==> src/rtl/jtag_load_sequencer.sv <==
// jtag_load_sequencer
// TCK-domain controller that sits behind the TAP state machine. It holds the
// instruction register, decodes it into one of three data chains, muxes TDO,
// and turns each completed LOAD_PROGRAM DR scan into one instruction-memory
// write at an auto-incrementing word address. The core is held in reset for
// the whole load session.
//
// Ports:
//   tck_i, rst_i           clock and synchronous active-high reset
//   tdi_i, tdo_o           serial data in / registered serial data out
//   captureIR_i .. updateDR_i  one-hot TAP state strobes
//   mem_wvalid_o/wready_i  valid/ready write handshake to instruction memory
//   mem_waddr_o/wdata_o    word address and data of the pending write
//   cpu_rst_o              core reset, high while a load session is open
//   load_done_o            one-cycle pulse when a session closes
module jtag_load_sequencer #(
    parameter int unsigned             IR_WIDTH        = 4,
    parameter int unsigned             DATA_WIDTH      = 32,
    parameter int unsigned             ADDR_WIDTH      = 10,
    parameter logic [IR_WIDTH-1:0]     OP_LOAD_PROGRAM = 4'b0001,
    parameter logic [IR_WIDTH-1:0]     OP_SCAN_TEST    = 4'b0010,
    parameter logic [IR_WIDTH-1:0]     OP_BYPASS       = 4'b0011
) (
    input  logic                  tck_i,
    input  logic                  rst_i,
    input  logic                  tdi_i,
    input  logic                  captureIR_i,
    input  logic                  shiftIR_i,
    input  logic                  updateIR_i,
    input  logic                  captureDR_i,
    input  logic                  shiftDR_i,
    input  logic                  updateDR_i,
    output logic                  tdo_o,
    output logic                  mem_wvalid_o,
    input  logic                  mem_wready_i,
    output logic [ADDR_WIDTH-1:0] mem_waddr_o,
    output logic [DATA_WIDTH-1:0] mem_wdata_o,
    output logic                  cpu_rst_o,
    output logic                  load_done_o
);

    localparam int unsigned CNT_WIDTH = ADDR_WIDTH + 1;

    typedef enum logic [1:0] {StIdle, StArmed, StWrite, StFinish} state_e;

    state_e                state_q, state_d;
    logic [IR_WIDTH-1:0]   ir_q;
    logic [IR_WIDTH-1:0]   ir_shift_q;
    logic                  bypass_q;
    logic [DATA_WIDTH-1:0] load_dr_q;
    logic [DATA_WIDTH-1:0] scan_dr_q;
    logic                  tdo_q;
    logic [CNT_WIDTH-1:0]  word_cnt_q, word_cnt_d;
    logic [ADDR_WIDTH-1:0] waddr_q, waddr_d;
    logic [DATA_WIDTH-1:0] wdata_q, wdata_d;
    logic                  full_q, full_d;
    logic                  overrun_q, overrun_d;
    logic                  fin_pend_q, fin_pend_d;

    logic                  sel_load, sel_scan;
    logic                  upd_ir, upd_dr_load;
    logic                  ir_new_load, ir_new_other;
    logic                  finish_req;
    logic                  dr_bit0;
    logic [15:0]           cnt16;
    logic [DATA_WIDTH-1:0] status;

    // Anything that is neither LOAD_PROGRAM nor SCAN_TEST selects BYPASS.
    assign sel_load = (ir_q == OP_LOAD_PROGRAM);
    assign sel_scan = (ir_q == OP_SCAN_TEST);

    // Strobe priority within a path is capture > shift > update.
    assign upd_ir       = updateIR_i && !captureIR_i && !shiftIR_i;
    assign upd_dr_load  = updateDR_i && !captureDR_i && !shiftDR_i && sel_load;
    // The opcode being committed is the one still sitting in the IR shifter.
    assign ir_new_load  = upd_ir && (ir_shift_q == OP_LOAD_PROGRAM);
    assign ir_new_other = upd_ir && (ir_shift_q != OP_LOAD_PROGRAM);
    assign finish_req   = fin_pend_q || ir_new_other;

    assign cnt16 = 16'(word_cnt_q);

    always_comb begin
        status                 = '0;
        status[DATA_WIDTH-1]   = full_q;
        status[DATA_WIDTH-2]   = overrun_q;
        status[15:0]           = cnt16;
    end

    always_comb begin
        dr_bit0 = bypass_q;
        if (sel_load) begin
            dr_bit0 = load_dr_q[0];
        end else if (sel_scan) begin
            dr_bit0 = scan_dr_q[0];
        end
    end

    // IR/DR chains and TDO. TDO registers the pre-shift LSB, so each shift
    // edge presents the bit that the chain is shifting out.
    always_ff @(posedge tck_i) begin
        if (rst_i) begin
            ir_q       <= OP_BYPASS;
            ir_shift_q <= '0;
            bypass_q   <= 1'b0;
            load_dr_q  <= '0;
            scan_dr_q  <= '0;
            tdo_q      <= 1'b0;
        end else begin
            if (captureIR_i) begin
                ir_shift_q <= IR_WIDTH'(2'b01);
            end else if (shiftIR_i) begin
                ir_shift_q <= {tdi_i, ir_shift_q[IR_WIDTH-1:1]};
            end else if (updateIR_i) begin
                ir_q <= ir_shift_q;
            end

            if (captureDR_i) begin
                if (sel_load) begin
                    load_dr_q <= DATA_WIDTH'(word_cnt_q);
                end else if (sel_scan) begin
                    scan_dr_q <= status;
                end else begin
                    bypass_q <= 1'b0;
                end
            end else if (shiftDR_i) begin
                if (sel_load) begin
                    load_dr_q <= {tdi_i, load_dr_q[DATA_WIDTH-1:1]};
                end else if (sel_scan) begin
                    scan_dr_q <= {tdi_i, scan_dr_q[DATA_WIDTH-1:1]};
                end else begin
                    bypass_q <= tdi_i;
                end
            end

            tdo_q <= shiftIR_i ? ir_shift_q[0] : dr_bit0;
        end
    end

    // FSM state register plus the session datapath it owns.
    always_ff @(posedge tck_i) begin
        if (rst_i) begin
            state_q    <= StIdle;
            word_cnt_q <= '0;
            waddr_q    <= '0;
            wdata_q    <= '0;
            full_q     <= 1'b0;
            overrun_q  <= 1'b0;
            fin_pend_q <= 1'b0;
        end else begin
            state_q    <= state_d;
            word_cnt_q <= word_cnt_d;
            waddr_q    <= waddr_d;
            wdata_q    <= wdata_d;
            full_q     <= full_d;
            overrun_q  <= overrun_d;
            fin_pend_q <= fin_pend_d;
        end
    end

    // Next-state logic.
    always_comb begin
        state_d    = state_q;
        word_cnt_d = word_cnt_q;
        waddr_d    = waddr_q;
        wdata_d    = wdata_q;
        full_d     = full_q;
        overrun_d  = overrun_q;
        fin_pend_d = fin_pend_q;

        case (state_q)
            StIdle, StArmed: begin
                if (ir_new_load) begin
                    // Arm, or restart an open session from scratch.
                    state_d    = StArmed;
                    word_cnt_d = '0;
                    waddr_d    = '0;
                    full_d     = 1'b0;
                    overrun_d  = 1'b0;
                    fin_pend_d = 1'b0;
                end else if (state_q == StArmed) begin
                    if (ir_new_other) begin
                        state_d = StFinish;
                    end else if (upd_dr_load && !full_q) begin
                        wdata_d = load_dr_q;
                        state_d = StWrite;
                    end
                end
            end
            StWrite: begin
                if (ir_new_other) begin
                    fin_pend_d = 1'b1;
                end
                // A word arriving while one is still pending is dropped.
                if (upd_dr_load) begin
                    overrun_d = 1'b1;
                end
                if (mem_wready_i) begin
                    word_cnt_d = word_cnt_q + CNT_WIDTH'(1);
                    // Saturate at the top word instead of wrapping.
                    if (waddr_q == {ADDR_WIDTH{1'b1}}) begin
                        full_d = 1'b1;
                    end else begin
                        waddr_d = waddr_q + ADDR_WIDTH'(1);
                    end
                    fin_pend_d = 1'b0;
                    state_d    = finish_req ? StFinish : StArmed;
                end
            end
            StFinish: begin
                state_d = StIdle;
            end
            default: begin
                state_d = StIdle;
            end
        endcase
    end

    // Outputs.
    always_comb begin
        mem_wvalid_o = (state_q == StWrite);
        cpu_rst_o    = (state_q == StArmed) || (state_q == StWrite);
        load_done_o  = (state_q == StFinish);
        mem_waddr_o  = waddr_q;
        mem_wdata_o  = wdata_q;
        tdo_o        = tdo_q;
    end

endmodule

==> config.mk <==
export PLATFORM = ihp-sg13g2
export DESIGN_NAME = jtag_load_sequencer
export DESIGN_NICKNAME = d
export VERILOG_FILES = /design/src/rtl/jtag_load_sequencer.sv
export SDC_FILE = /design/constraint.sdc
export NUM_CORES = 1
export LEC_CHECK = 0
export BUFFER_PORTS_ARGS = -buffer_cell sg13g2_buf_4
export CORE_UTILIZATION = 60
export CTS_CLUSTER_SIZE = 7
export DETAILED_ROUTE_END_ITERATION = 6
export PLACE_DENSITY = 0.84
export RECOVER_POWER = 25
export SLEW_MARGIN = 40
export SYNTH_ARGS = -nofsm -noshare
export SYNTH_HDL_FRONTEND = slang
export SYNTH_SLANG_ARGS = --single-unit
==> constraint.sdc <==
create_clock -name tck_i -period 1.83 [get_ports tck_i]
set_clock_uncertainty 0.2 [all_clocks]
set_input_delay 0.183 -clock tck_i [delete_from_list [all_inputs] [get_ports tck_i]]
set_output_delay 0.183 -clock tck_i [all_outputs]
set_load 0.05 [all_outputs]
Word-level counts from Yosys, hierarchy flattened:

Cells that the tools add are included.

* eq/ne operators: 16
* $add $sub $neg: 2
* reductions and logical operators: 32
* muxes and demuxes: 44
* bitwise logic cells: 6

Operators with widths (number)
* $mux W32: 10
* $mux W10: 3
* $mux W11: 2
* $pmux W11 S2: 1
* $reduce_and A3 Y1: 7
* $pmux W10 S2: 1
* $mux W1: 17
* $mux W2: 6
* $add A11 B1 Y11 const B: 1
* $add A10 B1 Y10 const B: 1
* $eq A10 B10 Y1 const B: 1
* $eq A4 B1 Y1 const B: 2
* $logic_and A1 B1 Y1: 8
* $reduce_and A4 Y1: 2
* $ne A2 B1 Y1 const B: 3
* $not A1 Y1: 6
* $pmux W1 S2: 3
* $pmux W2 S3: 1
* $reduce_bool A2 Y1: 3
* $logic_not A1 Y1: 5
* $reduce_and A5 Y1: 1
* $eq A2 B2 Y1 const B: 2
* $eq A4 B2 Y1 const B: 1
* $ne A2 B2 Y1 const B: 2
* other kinds (9): 11

* logic and storage cells: 114
* bits of input ports: 10
* bits in registers: 132

Logic depth before layout (Yosys ltp):

Gate-level depths: netlist (run 1).

* depth after elaboration: 10
* gate-level depth with buffers: 8
* gate-level depth less buffers: 6

Worst setup path before layout (run 1):

OpenSTA, ideal clock, no wires.

* path kind: register -> register
* from: register waddr_q[0] (netlist: mem_waddr_o[0])
* to: register waddr_q[8] (netlist: mem_waddr_o[8])
* arrival: 1.132 ns
* setup slack: 0.377 ns
* required time: 1.509 ns
* cell stages (with the launch flop): 8
* clock period less this slack: 1.453 ns
* cell sequence: dfrbpq_1 > buf_2 > nand4_1 > buf_2 > or2_1 > a21oi_1 > and4_1 > nor3_1

* word-level cells in the longest chain between the ends: 4
* elaborated cells between the ends (all ways): 7
* those cells by class: add/sub: 1; eq/ne: 2; mux: 3; reduce/logical: 1

RTL lines
* start, declared: RTL line 54 `logic [ADDR_WIDTH-1:0] waddr_q, waddr_d;`
* start signal, assigned: RTL line 152 `waddr_q <= waddr_d;`
* $add A10 B1 Y10: RTL line 203 `waddr_d = waddr_q + ADDR_WIDTH'(1);`
* $mux W10: RTL line 200 `if (waddr_q == {ADDR_WIDTH{1'b1}}) begin`
* $mux W10: RTL line 197 `if (mem_wready_i) begin`
* $pmux W10 S2: RTL line 170 `case (state_q)`

Parallel ways exist; a longest one is shown, timed or not. The select of a mux whose other input is x is not followed.
A chain may end at the register's enable or synchronous reset.

==> results of run 1 <==
## synthesized netlist by cell type
library cell,n
tiehi,1
nor4_2,3
nand2_1,62
nor2b_1,10
inv_4,1
xnor2_1,3
or2_1,2
a22oi_1,2
a21o_1,4
buf_2,7
buf_16,6
nor2_1,66
nand3b_1,40
buf_1,42
mux2_1,25
nor3_1,32
buf_8,1
nor2_2,2
nor4_1,1
and3_1,4
or4_1,2
nand2b_1,43
a21oi_2,33
nand3_1,11
a221oi_1,2
inv_1,13
or3_1,6
dfrbpq_1,132
nand2_2,32
a21oi_1,71
nand4_1,7
o21ai_1,16
and4_1,4
and2_1,3
nor2b_2,2
## logic make-up after synthesis
group / after synthesis
other: 1
multiplexers: 25
flip-flops: 132
buffers and inverters: 70
AO/OA/AOI/OAI: 128
XOR/XNOR: 3
AND/OR/NAND/NOR: 332
## critical path, cell delays in order
cell,delay [ns]
dlygate4sd3_1,0.36
buf_1,0.14
buf_1,0.16
nor2b_1,0.07
a21oi_1,0.04
dlygate4sd3_1,0.39
nor3_1,0.07
dlygate4sd3_1,0.38
## stage by stage
step                      cell area, um^2  total power [mW]  util (%)
after floorplan                     13150             4.159         -
after global placement              13870             4.215     69.80
after detailed placement            13870             4.226     69.80
after CTS                           15560             7.881     78.30
after global routing                15260             8.052     76.79
final                               15260             7.870     76.79
## registers in the layout (all words and copies together) (netlist names), 2 cells and up
| name | cells |
|---|---|
| load_dr_q | 32 |
| mem_wdata_o | 32 |
| scan_dr_q | 32 |
| word_cnt_q | 11 |
| mem_waddr_o | 10 |
| ir_q | 4 |
| ir_shift_q | 4 |
| state_q | 2 |
## power groups by stage
| stage | registers, mW | logic, mW | clock network (mW) |
|---|---|---|---|
| 4_1_cts | 3.97 | 0.243 | 3.67 |
| 6_report | 3.97 | 0.250 | 3.65 |
| 3_3_place_gp | 3.99 | 0.220 | 0 |
| 3_5_place_dp | 4.00 | 0.229 | 0 |
| 2_1_floorplan | 3.99 | 0.166 | 0 |
| 5_1_grt | 3.97 | 0.276 | 3.81 |
## timing repair
action                     in CTS  in global routing
setup buffers                   0                  0
gates resized for setup         0                  1
hold buffers                   10                  0
setup endpoints to repair       0                  4
hold endpoints to repair       32                  0
## final timing paths
check                                end  slack [ns]  cells past startpoint
max           ir_shift_q[3]$_SDFFE_PP0P_        0.08                      8
min            scan_dr_q[2]$_SDFFE_PP0P_        0.04                      5
max reg2reg  mem_wdata_o[7]$_SDFFE_PP0P_        0.15                      8
min reg2reg       overrun_q$_SDFFE_PP0P_        0.09                      2
## layout make-up
| cell class | instances | area share [%] |
|---|---|---|
| clock inverters | 4 | 0.1427 |
| repair buffers | 140 | 8.181 |
| multi-input cells | 488 | 32.63 |
| tie cells | 132 | 6.278 |
| inverters | 14 | 0.5351 |
| clock buffers | 49 | 9.857 |
| flip-flops and latches | 132 | 42.38 |
## layer usage
metal / part of all wire [%] / track usage (%) / up-vias / wire length (um)
Metal5: 0 / 0 / - / 0
Metal1: - / - / 2847 / -
Metal4: 3.8 / 0.2298 / 0 / 850
Metal2: 56 / 26.47 / 2546 / 12430
Metal3: 41 / 13.84 / 158 / 9049
==> results.md, run 1 <==
* Run status: finished with violations
* Violated checks: max-fanout violations
* Compound-gate portion of the synthesized area at 11.23%
* Number of max-capacitance violations reported at 0
* Last weighted congestion value of the routability-driven placer at 0.4866
* Synthesis-stage register bit count at 132
* Share of power burned in registers at 50.4%
* Fraction of layout instances using a drive strength above 1 at 15.22%
* Insertion delay to the later sink of the worst-skew pair at 0.37 ns
* Flip-flop and latch area at 6467 um^2
* Fillers at 801
* Area grow syn2layout at 25.06%
* Number of pins exceeding their max-slew limit in the final report at 0
* Final hold slack at 0.03516 ns
* Most frequent cells in the layout: 132 x dfrbpq_1, 132 x tiehi, 105 x buf_1, 71 x a21oi_1, 66 x nor2_1
* Top fanout value on the critical path at 7
* Maximum VDD drop at 0.01050 V
* Total area of multi-input combinational cells at 4979 um^2
* Worst setup path startpoint: shiftIR_i
* Simple-gate portion of the synthesized area at 25.53%
* Leakage power at 396.2 nW
* Detail Route Antenna Nets at 0
* Pins over their fanout limit at 1
* Hold WC Path Type: input port to flop
* Overall die area at 31540 um^2
* Buffers from clock root to sink, at most at 3
* Switching Power at 1.233 mW
* Launch point of the worst reg-to-reg path: ir_q[0]$_SDFFE_PP1P_
* Total Routed Length at 22330 um
* Largest net degree at the start of global routing at 17
* Initial core utilization at 61.40%
* Total of warnings raised by yosys at 1
* Number of DRC violations after detailed routing at 0
* Type of destination of the critical path: flop
* CP required at 1.88 ns
* Setup Viol. Count Final at 0
* Internal power summed over all cells at 6.637 mW
* Yosys top cell by area: dfrbpq_1
* Overall overflow remaining after global route at 0
* DR vias at 5551
* Area of the core at 19870 um^2
* Post-synthesis cell type count at 35
* H-tree Lvls at 5
* Main area contributors after synthesis: dfrbpq_1 53%, a21oi_1 5.3%, nand3b_1 4.2%
* Slack of the critical path at 0.08481 ns
* Num CTS Buffers at 49
* Chip Width at 177.6 um
* Worst slew margin at 83.35%
* Fin crit period at 1.745 ns
* Clock-pin slew on the worst setup and hold paths at 0.03 ns
* Final-layout setup total negative slack at 0 ns
* Detailed-routing iteration count for the pre-antenna-repair pass at 4
* Area share of the largest cell type after synthesis at 53.00%
* Highest Clock Rate at 573.0 MHz
* Tightest Pin Transition at 0.4174 ns
* Vert. Die Dim at 177.6 um
* Non-filler instance count after layout at 959
* Placement-stage worst setup slack at 0.1021 ns
* Data arrival, critical path at 1.80 ns
* Startpoint of the lowest-slack hold path: shiftDR_i
* Unrepaired setup endpoints after global routing: false
* Tap Count at 0
* Vias in the first global route at 5537
* Number of DRC markers after the initial detailed-route iteration at 353
* Proportion of synthesized area in mux cells at 3.717%
* Mean cell area of the mapped netlist at 17.66 um^2
* CTS tree: built
* Hold Vio Cnt, Final at 0
* Number of antenna violations at the first check in global routing at 0
* CTS sink count at 132
* Sequential-to-total area share from yosys stat at 53.00%
* Via count normalized by instance count at 5.788
* Xor and xnor area share after synthesis at 0.3569%
* Placed Cells incl. Taps at 896
* I/O pins at 56
* Part of the power in combinational logic at 3.2%
* Rows at 37
* CTS Root Buffer Type: buf_8
* Antenna Diode Count at 0
* Global-route wire length before repair at 36010 um
* Final period util at 95.37%
* Nets@finish at 967
* Clock power share at 46.4%
* Largest family of logic cells by synthesized area: simple AND/OR/NAND/NOR gates
* Critical Path Start Type: input port
* Combined area of all synthesized cells at 12200 um^2
* Detailed-placement wirelength estimate at 15910 um
* Switching share of power at 15.67%
* Buffers added on ports at 55
* Cell Pwr Density at 515.8 nW/um^2
* Post-synthesis instance total at 691
* Wire length per cell after detailed routing at 23.29 um
* Critical Setup Path Class: input port to flop
* GRT Overall Usage at 9.779%
Note: power is estimated with default switching activity, not from simulation.
==> run 2: changes to the inputs <==
==> constraint.sdc (replaced) <==
create_clock -name tck_i -period 2.2 [get_ports tck_i]
set_clock_uncertainty 0.2 [all_clocks]
set_input_delay 0.22 -clock tck_i [delete_from_list [all_inputs] [get_ports tck_i]]
set_output_delay 0.22 -clock tck_i [all_outputs]
set_load 0.05 [all_outputs]
==> run 2 against run 1 <==
  * The run still ends with max-fanout violations unresolved
  * Total power is 17% lower
  * First-iteration DRC count is 21% higher
  * Hold slack better by 0.025 ns
  * Design area is 0.99% lower
  * Worst setup slack better by 0.22 ns
  * Critical path depth is 1 lower
  * Largest power group unchanged
  * Highest routed layer unchanged
==> results.md, run 2 (synthesis results as in run 1) <==
* Area grow syn2layout at 23.82%
* Fraction of layout instances using a drive strength above 1 at 14.81% (-0.41 points)
* Wire length per cell after detailed routing at 23.67 um (+1.6%)
* Run status: finished with violations
* Rows at 37 (unchanged)
* Largest net degree at the start of global routing at 17 (unchanged)
* Setup Viol. Count Final at 0 (unchanged)
* Fin crit period at 1.894 ns
* Detailed-placement wirelength estimate at 16050 um (+0.83%)
* Tap Count at 0 (unchanged)
* CP required at 2.24 ns (+0.36 ns)
* Highest Clock Rate at 528.1 MHz
* Flip-flop and latch area at 6467 um^2 (unchanged)
* Num CTS Buffers at 49 (unchanged)
* Final period util at 86.07%
* Initial core utilization at 61.40% (unchanged)
* Number of antenna violations at the first check in global routing at 0 (unchanged)
* Worst slew margin at 83.39% (about the same)
* Placement-stage worst setup slack at 0.3664 ns (+0.2643 ns)
* Area of the core at 19870 um^2 (unchanged)
* Register-to-register setup slack at 0.31 ns (+0.16 ns)
* DR vias at 5526 (-0.45%)
* GRT Overall Usage at 9.984% (+0.20 points)
* Number of DRC violations after detailed routing at 0 (unchanged)
* Post-layout utilization of the core at 76.03% (-0.76 points)
* Clock-pin slew on the worst setup and hold paths at 0.02 ns (about the same)
* Leakage power at 394.8 nW (-0.37%)
* Buffers from clock root to sink, at most at 3 (unchanged)
* Maximum VDD drop at 0.006800 V (-35%)
* Part of the power in combinational logic at 3.1% (about the same)
* Critical Path Start Type: flop
* Global-route wire length before repair at 36310 um (+0.84%)
* CTS Root Buffer Type: buf_8
* Type of destination of the critical path: flop
* Vias in the first global route at 5570 (+0.60%)
* Routed wire length on Metal3 at 8736 um (-3.5%)
* Overall overflow remaining after global route at 0 (unchanged)
* Unrepaired setup endpoints after global routing: false
* Slack of the critical path at 0.3064 ns (+0.2216 ns)
* Final hold slack at 0.06050 ns (+0.02535 ns)
* Nets@finish at 953 (-1.4%)
* Switching Power at 1.023 mW (-17%)
* Fillers at 842 (+5.1%)
* Number of max-capacitance violations reported at 0 (unchanged)
* Top Metal Used: Metal4
* Detailed-routing iteration count for the pre-antenna-repair pass at 5 (+1)
* Most frequent cells in the layout: 132 x dfrbpq_1, 132 x tiehi, 99 x buf_1, 71 x a21oi_1, 66 x nor2_1
* Critical Setup Path Class: flop to flop
* Antenna Diode Count at 0 (unchanged)
* Hold Vio Cnt, Final at 0 (unchanged)
* Hold WC Path Type: input port to flop
* Worst setup path startpoint: ir_q[0]$_SDFFE_PP1P_
* Total area of multi-input combinational cells at 4975 um^2 (about the same)
* Top fanout value on the critical path at 8 (+1)
* I/O pins at 56 (unchanged)
* Last weighted congestion value of the routability-driven placer at 0.4861 (-0.10%)
* CTS sink count at 132 (unchanged)
* Switching share of power at 15.64% (-0.030 points)
* Tightest Pin Transition at 0.4165 ns (-0.0008826 ns)
* Final-layout setup total negative slack at 0 ns (unchanged)
* Pins over their fanout limit at 1 (unchanged)
* H-tree Lvls at 5 (unchanged)
* Detail Route Antenna Nets at 0 (unchanged)
* Number of DRC markers after the initial detailed-route iteration at 427 (+21%)
* Number of pins exceeding their max-slew limit in the final report at 0 (unchanged)
* Insertion delay to the later sink of the worst-skew pair at 0.38 ns (about the same)
* Clock power share at 46.5% (about the same)
* Via count normalized by instance count at 5.848 (+1.0%)
* CTS tree: built
* Vert. Die Dim at 177.6 um (unchanged)
* Share of power burned in registers at 50.4% (about the same)
* Launch point of the worst reg-to-reg path: ir_q[0]$_SDFFE_PP1P_
* Startpoint of the lowest-slack hold path: captureDR_i
* Chip Width at 177.6 um (unchanged)
* Total setup buffers inserted after CTS at 0 (unchanged)
* Violated checks: max-fanout violations
* Wire length the detailed router placed on Metal2 at 12550 um (+0.92%)
* Total Routed Length at 22370 um (+0.15%)
* Overall die area at 31540 um^2 (unchanged)
* Buffers added on ports at 55 (unchanged)
* Cell Pwr Density at 432.9 nW/um^2 (-16%)
* Data arrival, critical path at 1.93 ns (+0.13 ns)
* Metal4 Routed Length at 1082 um (+27%)
* Internal power summed over all cells at 5.518 mW (-17%)
[run 2: worst paths after layout]
path	endpoint	cells after the start
min reg2reg	overrun_q$_SDFFE_PP0P_	2
max	mem_wdata_o[1]$_SDFFE_PP0P_	7
max reg2reg	mem_wdata_o[1]$_SDFFE_PP0P_	7
min	load_dr_q[18]$_SDFFE_PP0P_	4
[run 2: repair_timing]
item | 4_1_cts | 5_1_grt
endpoints found under the hold margin | 22 | 0
hold buffers | 7 | 0
gates resized for setup | 0 | 0
[run 2: final cells by class]
class	instances	share of cell area, %
clock buffer	49	9.956
clock inverter	4	0.1441
inverter	14	0.5404
multi-input combinational	488	32.93
sequential	132	42.80
tie	132	6.341
timing repair buffer	126	7.290
[run 2: critical path, stage by stage, from the launching register on]
cell	delay, ns
dfrbpq_1	0.23
nor2b_1	0.22
nand4_1	0.28
nor4_2	0.23
buf_2	0.18
buf_1	0.25
nand2_2	0.11
a21oi_2	0.07
[run 2: layer usage]
metal | GRT usage, % | vias up
Metal5 | 0 | -
Metal4 | 0.08618 | 0
Metal3 | 13.56 | 198
Metal2 | 27.91 | 2495
Metal1 | - | 2833
[run 2: metrics by stage]
stage | total power [mW] | std cells | area (um^2)
after floorplan | 3.460 | 822 | 13150
after global placement | 3.504 | 885 | 13770
after detailed placement | 3.512 | 885 | 13770
after CTS | 6.560 | 945 | 15410
after global routing | 6.725 | 945 | 15110
final | 6.541 | 945 | 15110
[run 2: power by group through the flow]
stage | sequential, mW | combinational (mW) | clock (mW)
2_1_floorplan | 3.32 | 0.138 | 0
3_3_place_gp | 3.32 | 0.180 | 0
3_5_place_dp | 3.33 | 0.187 | 0
4_1_cts | 3.30 | 0.197 | 3.06
5_1_grt | 3.30 | 0.222 | 3.20
6_report | 3.30 | 0.201 | 3.04
==> run 3: changes to the inputs <==
--- a/config.mk
+++ b/config.mk
@@ -5,11 +5,13 @@
 export SDC_FILE = /design/constraint.sdc
 export NUM_CORES = 1
 export LEC_CHECK = 0
+export ABC_AREA = 1
 export BUFFER_PORTS_ARGS = -buffer_cell sg13g2_buf_4
-export CORE_UTILIZATION = 60
+export CORE_ASPECT_RATIO = 1.1
+export CORE_UTILIZATION = 59
 export CTS_CLUSTER_SIZE = 7
 export DETAILED_ROUTE_END_ITERATION = 6
-export PLACE_DENSITY = 0.84
+export PLACE_DENSITY = 0.83
 export RECOVER_POWER = 25
 export SLEW_MARGIN = 40
 export SYNTH_ARGS = -nofsm -noshare
==> constraint.sdc (replaced) <==
create_clock -name tck_i -period 1.9 [get_ports tck_i]
set_clock_uncertainty 0.2 [all_clocks]
set_input_delay 0.19 -clock tck_i [delete_from_list [all_inputs] [get_ports tck_i]]
set_output_delay 0.19 -clock tck_i [all_outputs]
set_load 0.05 [all_outputs]
==> run 3 against run 2 <==
  * Sequential power is 16% higher
  * Sequential cell count unchanged
  * Die area decreased by 4.9%
  * Register-to-register slack got worse by 0.15 ns
  * Largest power group unchanged
  * Largest cell class unchanged
  * Fmax up 8.6%
  * The run still ends with max-fanout violations unresolved
  * Clock power is 15% higher
  * Area after synthesis is 7.7% lower
==> results.md, run 3 <==
* Post-layout utilization of the core at 78.96% (+2.9 points)
* Number of pins exceeding their max-slew limit in the final report at 0 (unchanged)
* Overall die area at 29980 um^2 (-4.9%)
* Vias in the first global route at 5615 (+0.81%)
* Combined area of all synthesized cells at 11260 um^2 (-7.7%)
* Fraction of layout instances using a drive strength above 1 at 9.381% (-5.4 points)
* Buffers added on ports at 55 (unchanged)
* Worst slew margin at 87.34% (+4.0 points)
* Placed standard-cell area at 13070 um^2 (-5.1%)
* Yosys top cell by area: dfrbpq_1
* Detailed-placement wirelength estimate at 15140 um (-5.7%)
* CTS tree: built
* Most common library cell in the layout ignoring fill and taps: a21oi_1
* Maximum VDD drop at 0.004466 V (-34%)
* I/O pins at 56 (unchanged)
* Finished layout cell area at 14470 um^2 (-4.2%)
* Unrepaired setup endpoints after global routing: false
* Global-route wire length before repair at 36580 um (+0.75%)
* Critical Path Start Type: flop
* Post-synthesis cell type count at 30 (-14%)
* Area share of the largest cell type after synthesis at 57.45% (+4.5 points)
* Chip Width at 166.7 um (-6.1%)
* Main area contributors after synthesis: dfrbpq_1 57%, a21oi_1 12%, o21ai_1 6.0%
* Critical Setup Path Class: flop to flop
* Tightest Pin Transition at 0.3174 ns (-0.09908 ns)
* CP required at 1.93 ns (-0.31 ns)
* Highest Clock Rate at 573.6 MHz (+8.6%)
* Last weighted congestion value of the routability-driven placer at 0.4774 (-1.8%)
* CTS Root Buffer Type: buf_8
* Leakage power at 345.9 nW (-12%)
* Wire length per cell after detailed routing at 23.33 um (-1.4%)
* Via count normalized by instance count at 5.898 (+0.86%)
* Nets@finish at 978 (+2.6%)
* Top fanout value on the critical path at 8 (unchanged)
* Area of the core at 18330 um^2 (-7.8%)
* Type of destination of the critical path: flop
* Dominant register cell in the synthesized netlist: dfrbpq_1
* Antenna Diode Count at 0 (unchanged)
* Post-synthesis instance total at 700 (+1.3%)
* Number of max-capacitance violations reported at 0 (unchanged)
* Detailed-routing iteration count for the pre-antenna-repair pass at 5 (unchanged)
* Fin crit period at 1.743 ns (-0.1502 ns)
* Total of warnings raised by yosys at 1 (unchanged)
* Run status: finished with violations
* Number of DRC violations after detailed routing at 0 (unchanged)
* Total Routed Length at 22630 um (+1.2%)
* Hold Vio Cnt, Final at 0 (unchanged)
* Rows at 37 (unchanged)
* Number of DRC markers after the initial detailed-route iteration at 487 (+14%)
* Number of antenna violations at the first check in global routing at 0 (unchanged)
* Buffers from clock root to sink, at most at 3 (unchanged)
* Leading cell types by count after synthesis: 145 x a21oi_1, 132 x dfrbpq_1, 83 x nand2_1
* Vert. Die Dim at 179.9 um (+1.3%)
* Final hold slack at 0.02792 ns (-0.03258 ns)
* Data arrival, critical path at 1.77 ns (-0.16 ns)
* Detail Route Antenna Nets at 0 (unchanged)
* Cell Pwr Density at 522.6 nW/um^2 (+21%)
* Largest net degree at the start of global routing at 17 (unchanged)
* Total setup buffers inserted after CTS at 0 (unchanged)
* Hold WC Path Type: input port to flop
* Post_cts resized at 0 (unchanged)
* Area grow syn2layout at 28.56%
* Most frequent cells in the layout: 145 x a21oi_1, 132 x dfrbpq_1, 132 x tiehi, 104 x buf_1, 83 x nand2_1
* DR vias at 5721 (+3.5%)
* Violated checks: max-fanout violations
* Most used standard cell by instance count after synthesis: a21oi_1
* Synthesis-stage register bit count at 132 (unchanged)
* H-tree Lvls at 5 (unchanged)
* Sequential-to-total area share from yosys stat at 57.45% (+4.5 points)
* Mean cell area of the mapped netlist at 16.08 um^2 (-8.9%)
* Setup Viol. Count Final at 0 (unchanged)
* Placement-stage worst setup slack at 0.2924 ns (-0.07394 ns)
* Initial core utilization at 61.42% (about the same)
* CTS sink count at 132 (unchanged)
* Slack of the critical path at 0.1566 ns (-0.1498 ns)
* Overall overflow remaining after global route at 0 (unchanged)
* Pins over their fanout limit at 1 (unchanged)
* Num CTS Buffers at 49 (unchanged)
* Tap Count at 0 (unchanged)
* Final period util at 91.76% (+5.7 points)
* GRT Overall Usage at 10.55% (+0.57 points)
* Clock-pin slew on the worst setup and hold paths at 0.03 ns (about the same)
* Final-layout setup total negative slack at 0 ns (unchanged)
* Insertion delay to the later sink of the worst-skew pair at 0.37 ns (about the same)
==> run 3: layout make-up <==
| class | instances | area, um^2 |
|---|---|---|
| Sequential cell | 132 | 6467 |
| Fill cell | 704 | 3856 |
| Clock inverter | 4 | 21.77 |
| Tie cell | 132 | 958.0 |
| Multi-Input combinational cell | 439 | 3892 |
| Timing Repair Buffer | 133 | 1179 |
| Clock buffer | 49 | 1504 |
| Inverter | 81 | 450.0 |
==> run 3: routing by layer <==
metal | global-route usage, % | vias to the layer above | routed length (um)
Metal2 | 30.54 | 2664 | 12790
Metal1 | - | 2856 | -
Metal3 | 13.54 | 201 | 8648
Metal5 | 0 | - | 0
Metal4 | 0.6594 | 0 | 1197
==> run 3: logic make-up (layout without fill, tap and decap cells) <==
kind of cell,after synthesis,count (layout),synth area share (%)
other,1,132,0.06447
xor gates and xnor gates,2,2,0.2579
buffers and inverters,128,267,7.882
DFF,132,132,57.45
and+or+nand+nor,212,212,16.01
AOI/OAI and AO/OA,225,225,18.34
==> run 3: stage by stage <==
stage / std cells / power, mW
6_report: 970 / 7.562
5_1_grt: 970 / 7.741
4_1_cts: 970 / 7.567
3_5_place_dp: 906 / 4.052
3_3_place_gp: 906 / 4.044
2_1_floorplan: 831 / 3.992
==> run 3: worst paths after layout <==
kind	start	to	slack, ns	cells after the start
hold reg to reg	mem_wdata_o[18]$_SDFFE_PP0P_	mem_wdata_o[18]$_SDFFE_PP0P_	0.08	2
setup reg to reg	ir_q[1]$_SDFFE_PP1P_	load_dr_q[12]$_SDFFE_PP0P_	0.16	7
hold / removal	shiftDR_i	overrun_q$_SDFFE_PP0P_	0.03	5
setup / recovery	ir_q[1]$_SDFFE_PP1P_	load_dr_q[12]$_SDFFE_PP0P_	0.16	7
==> run 3: power by group <==
part	total (mW)	internal, mW	switching (mW)
Sequential	3.83	3.81	0.0190
Clock	3.51	2.50	1.01
Combinational	0.221	0.0640	0.157
==> run 3: repair_timing <==
action,CTS,global route
endpoints found under the hold margin,36,0
setup endpoints to repair,0,0
hold buffers,11,0
==> run 3: critical path: stages, from the launching register on <==
cell and delay [ns]:
dfrbpq_1 0.20, nor4_2 0.24, inv_1 0.11, nor2_1 0.28, inv_1 0.21, buf_1 0.20
nand2_1 0.09, a21oi_1 0.10
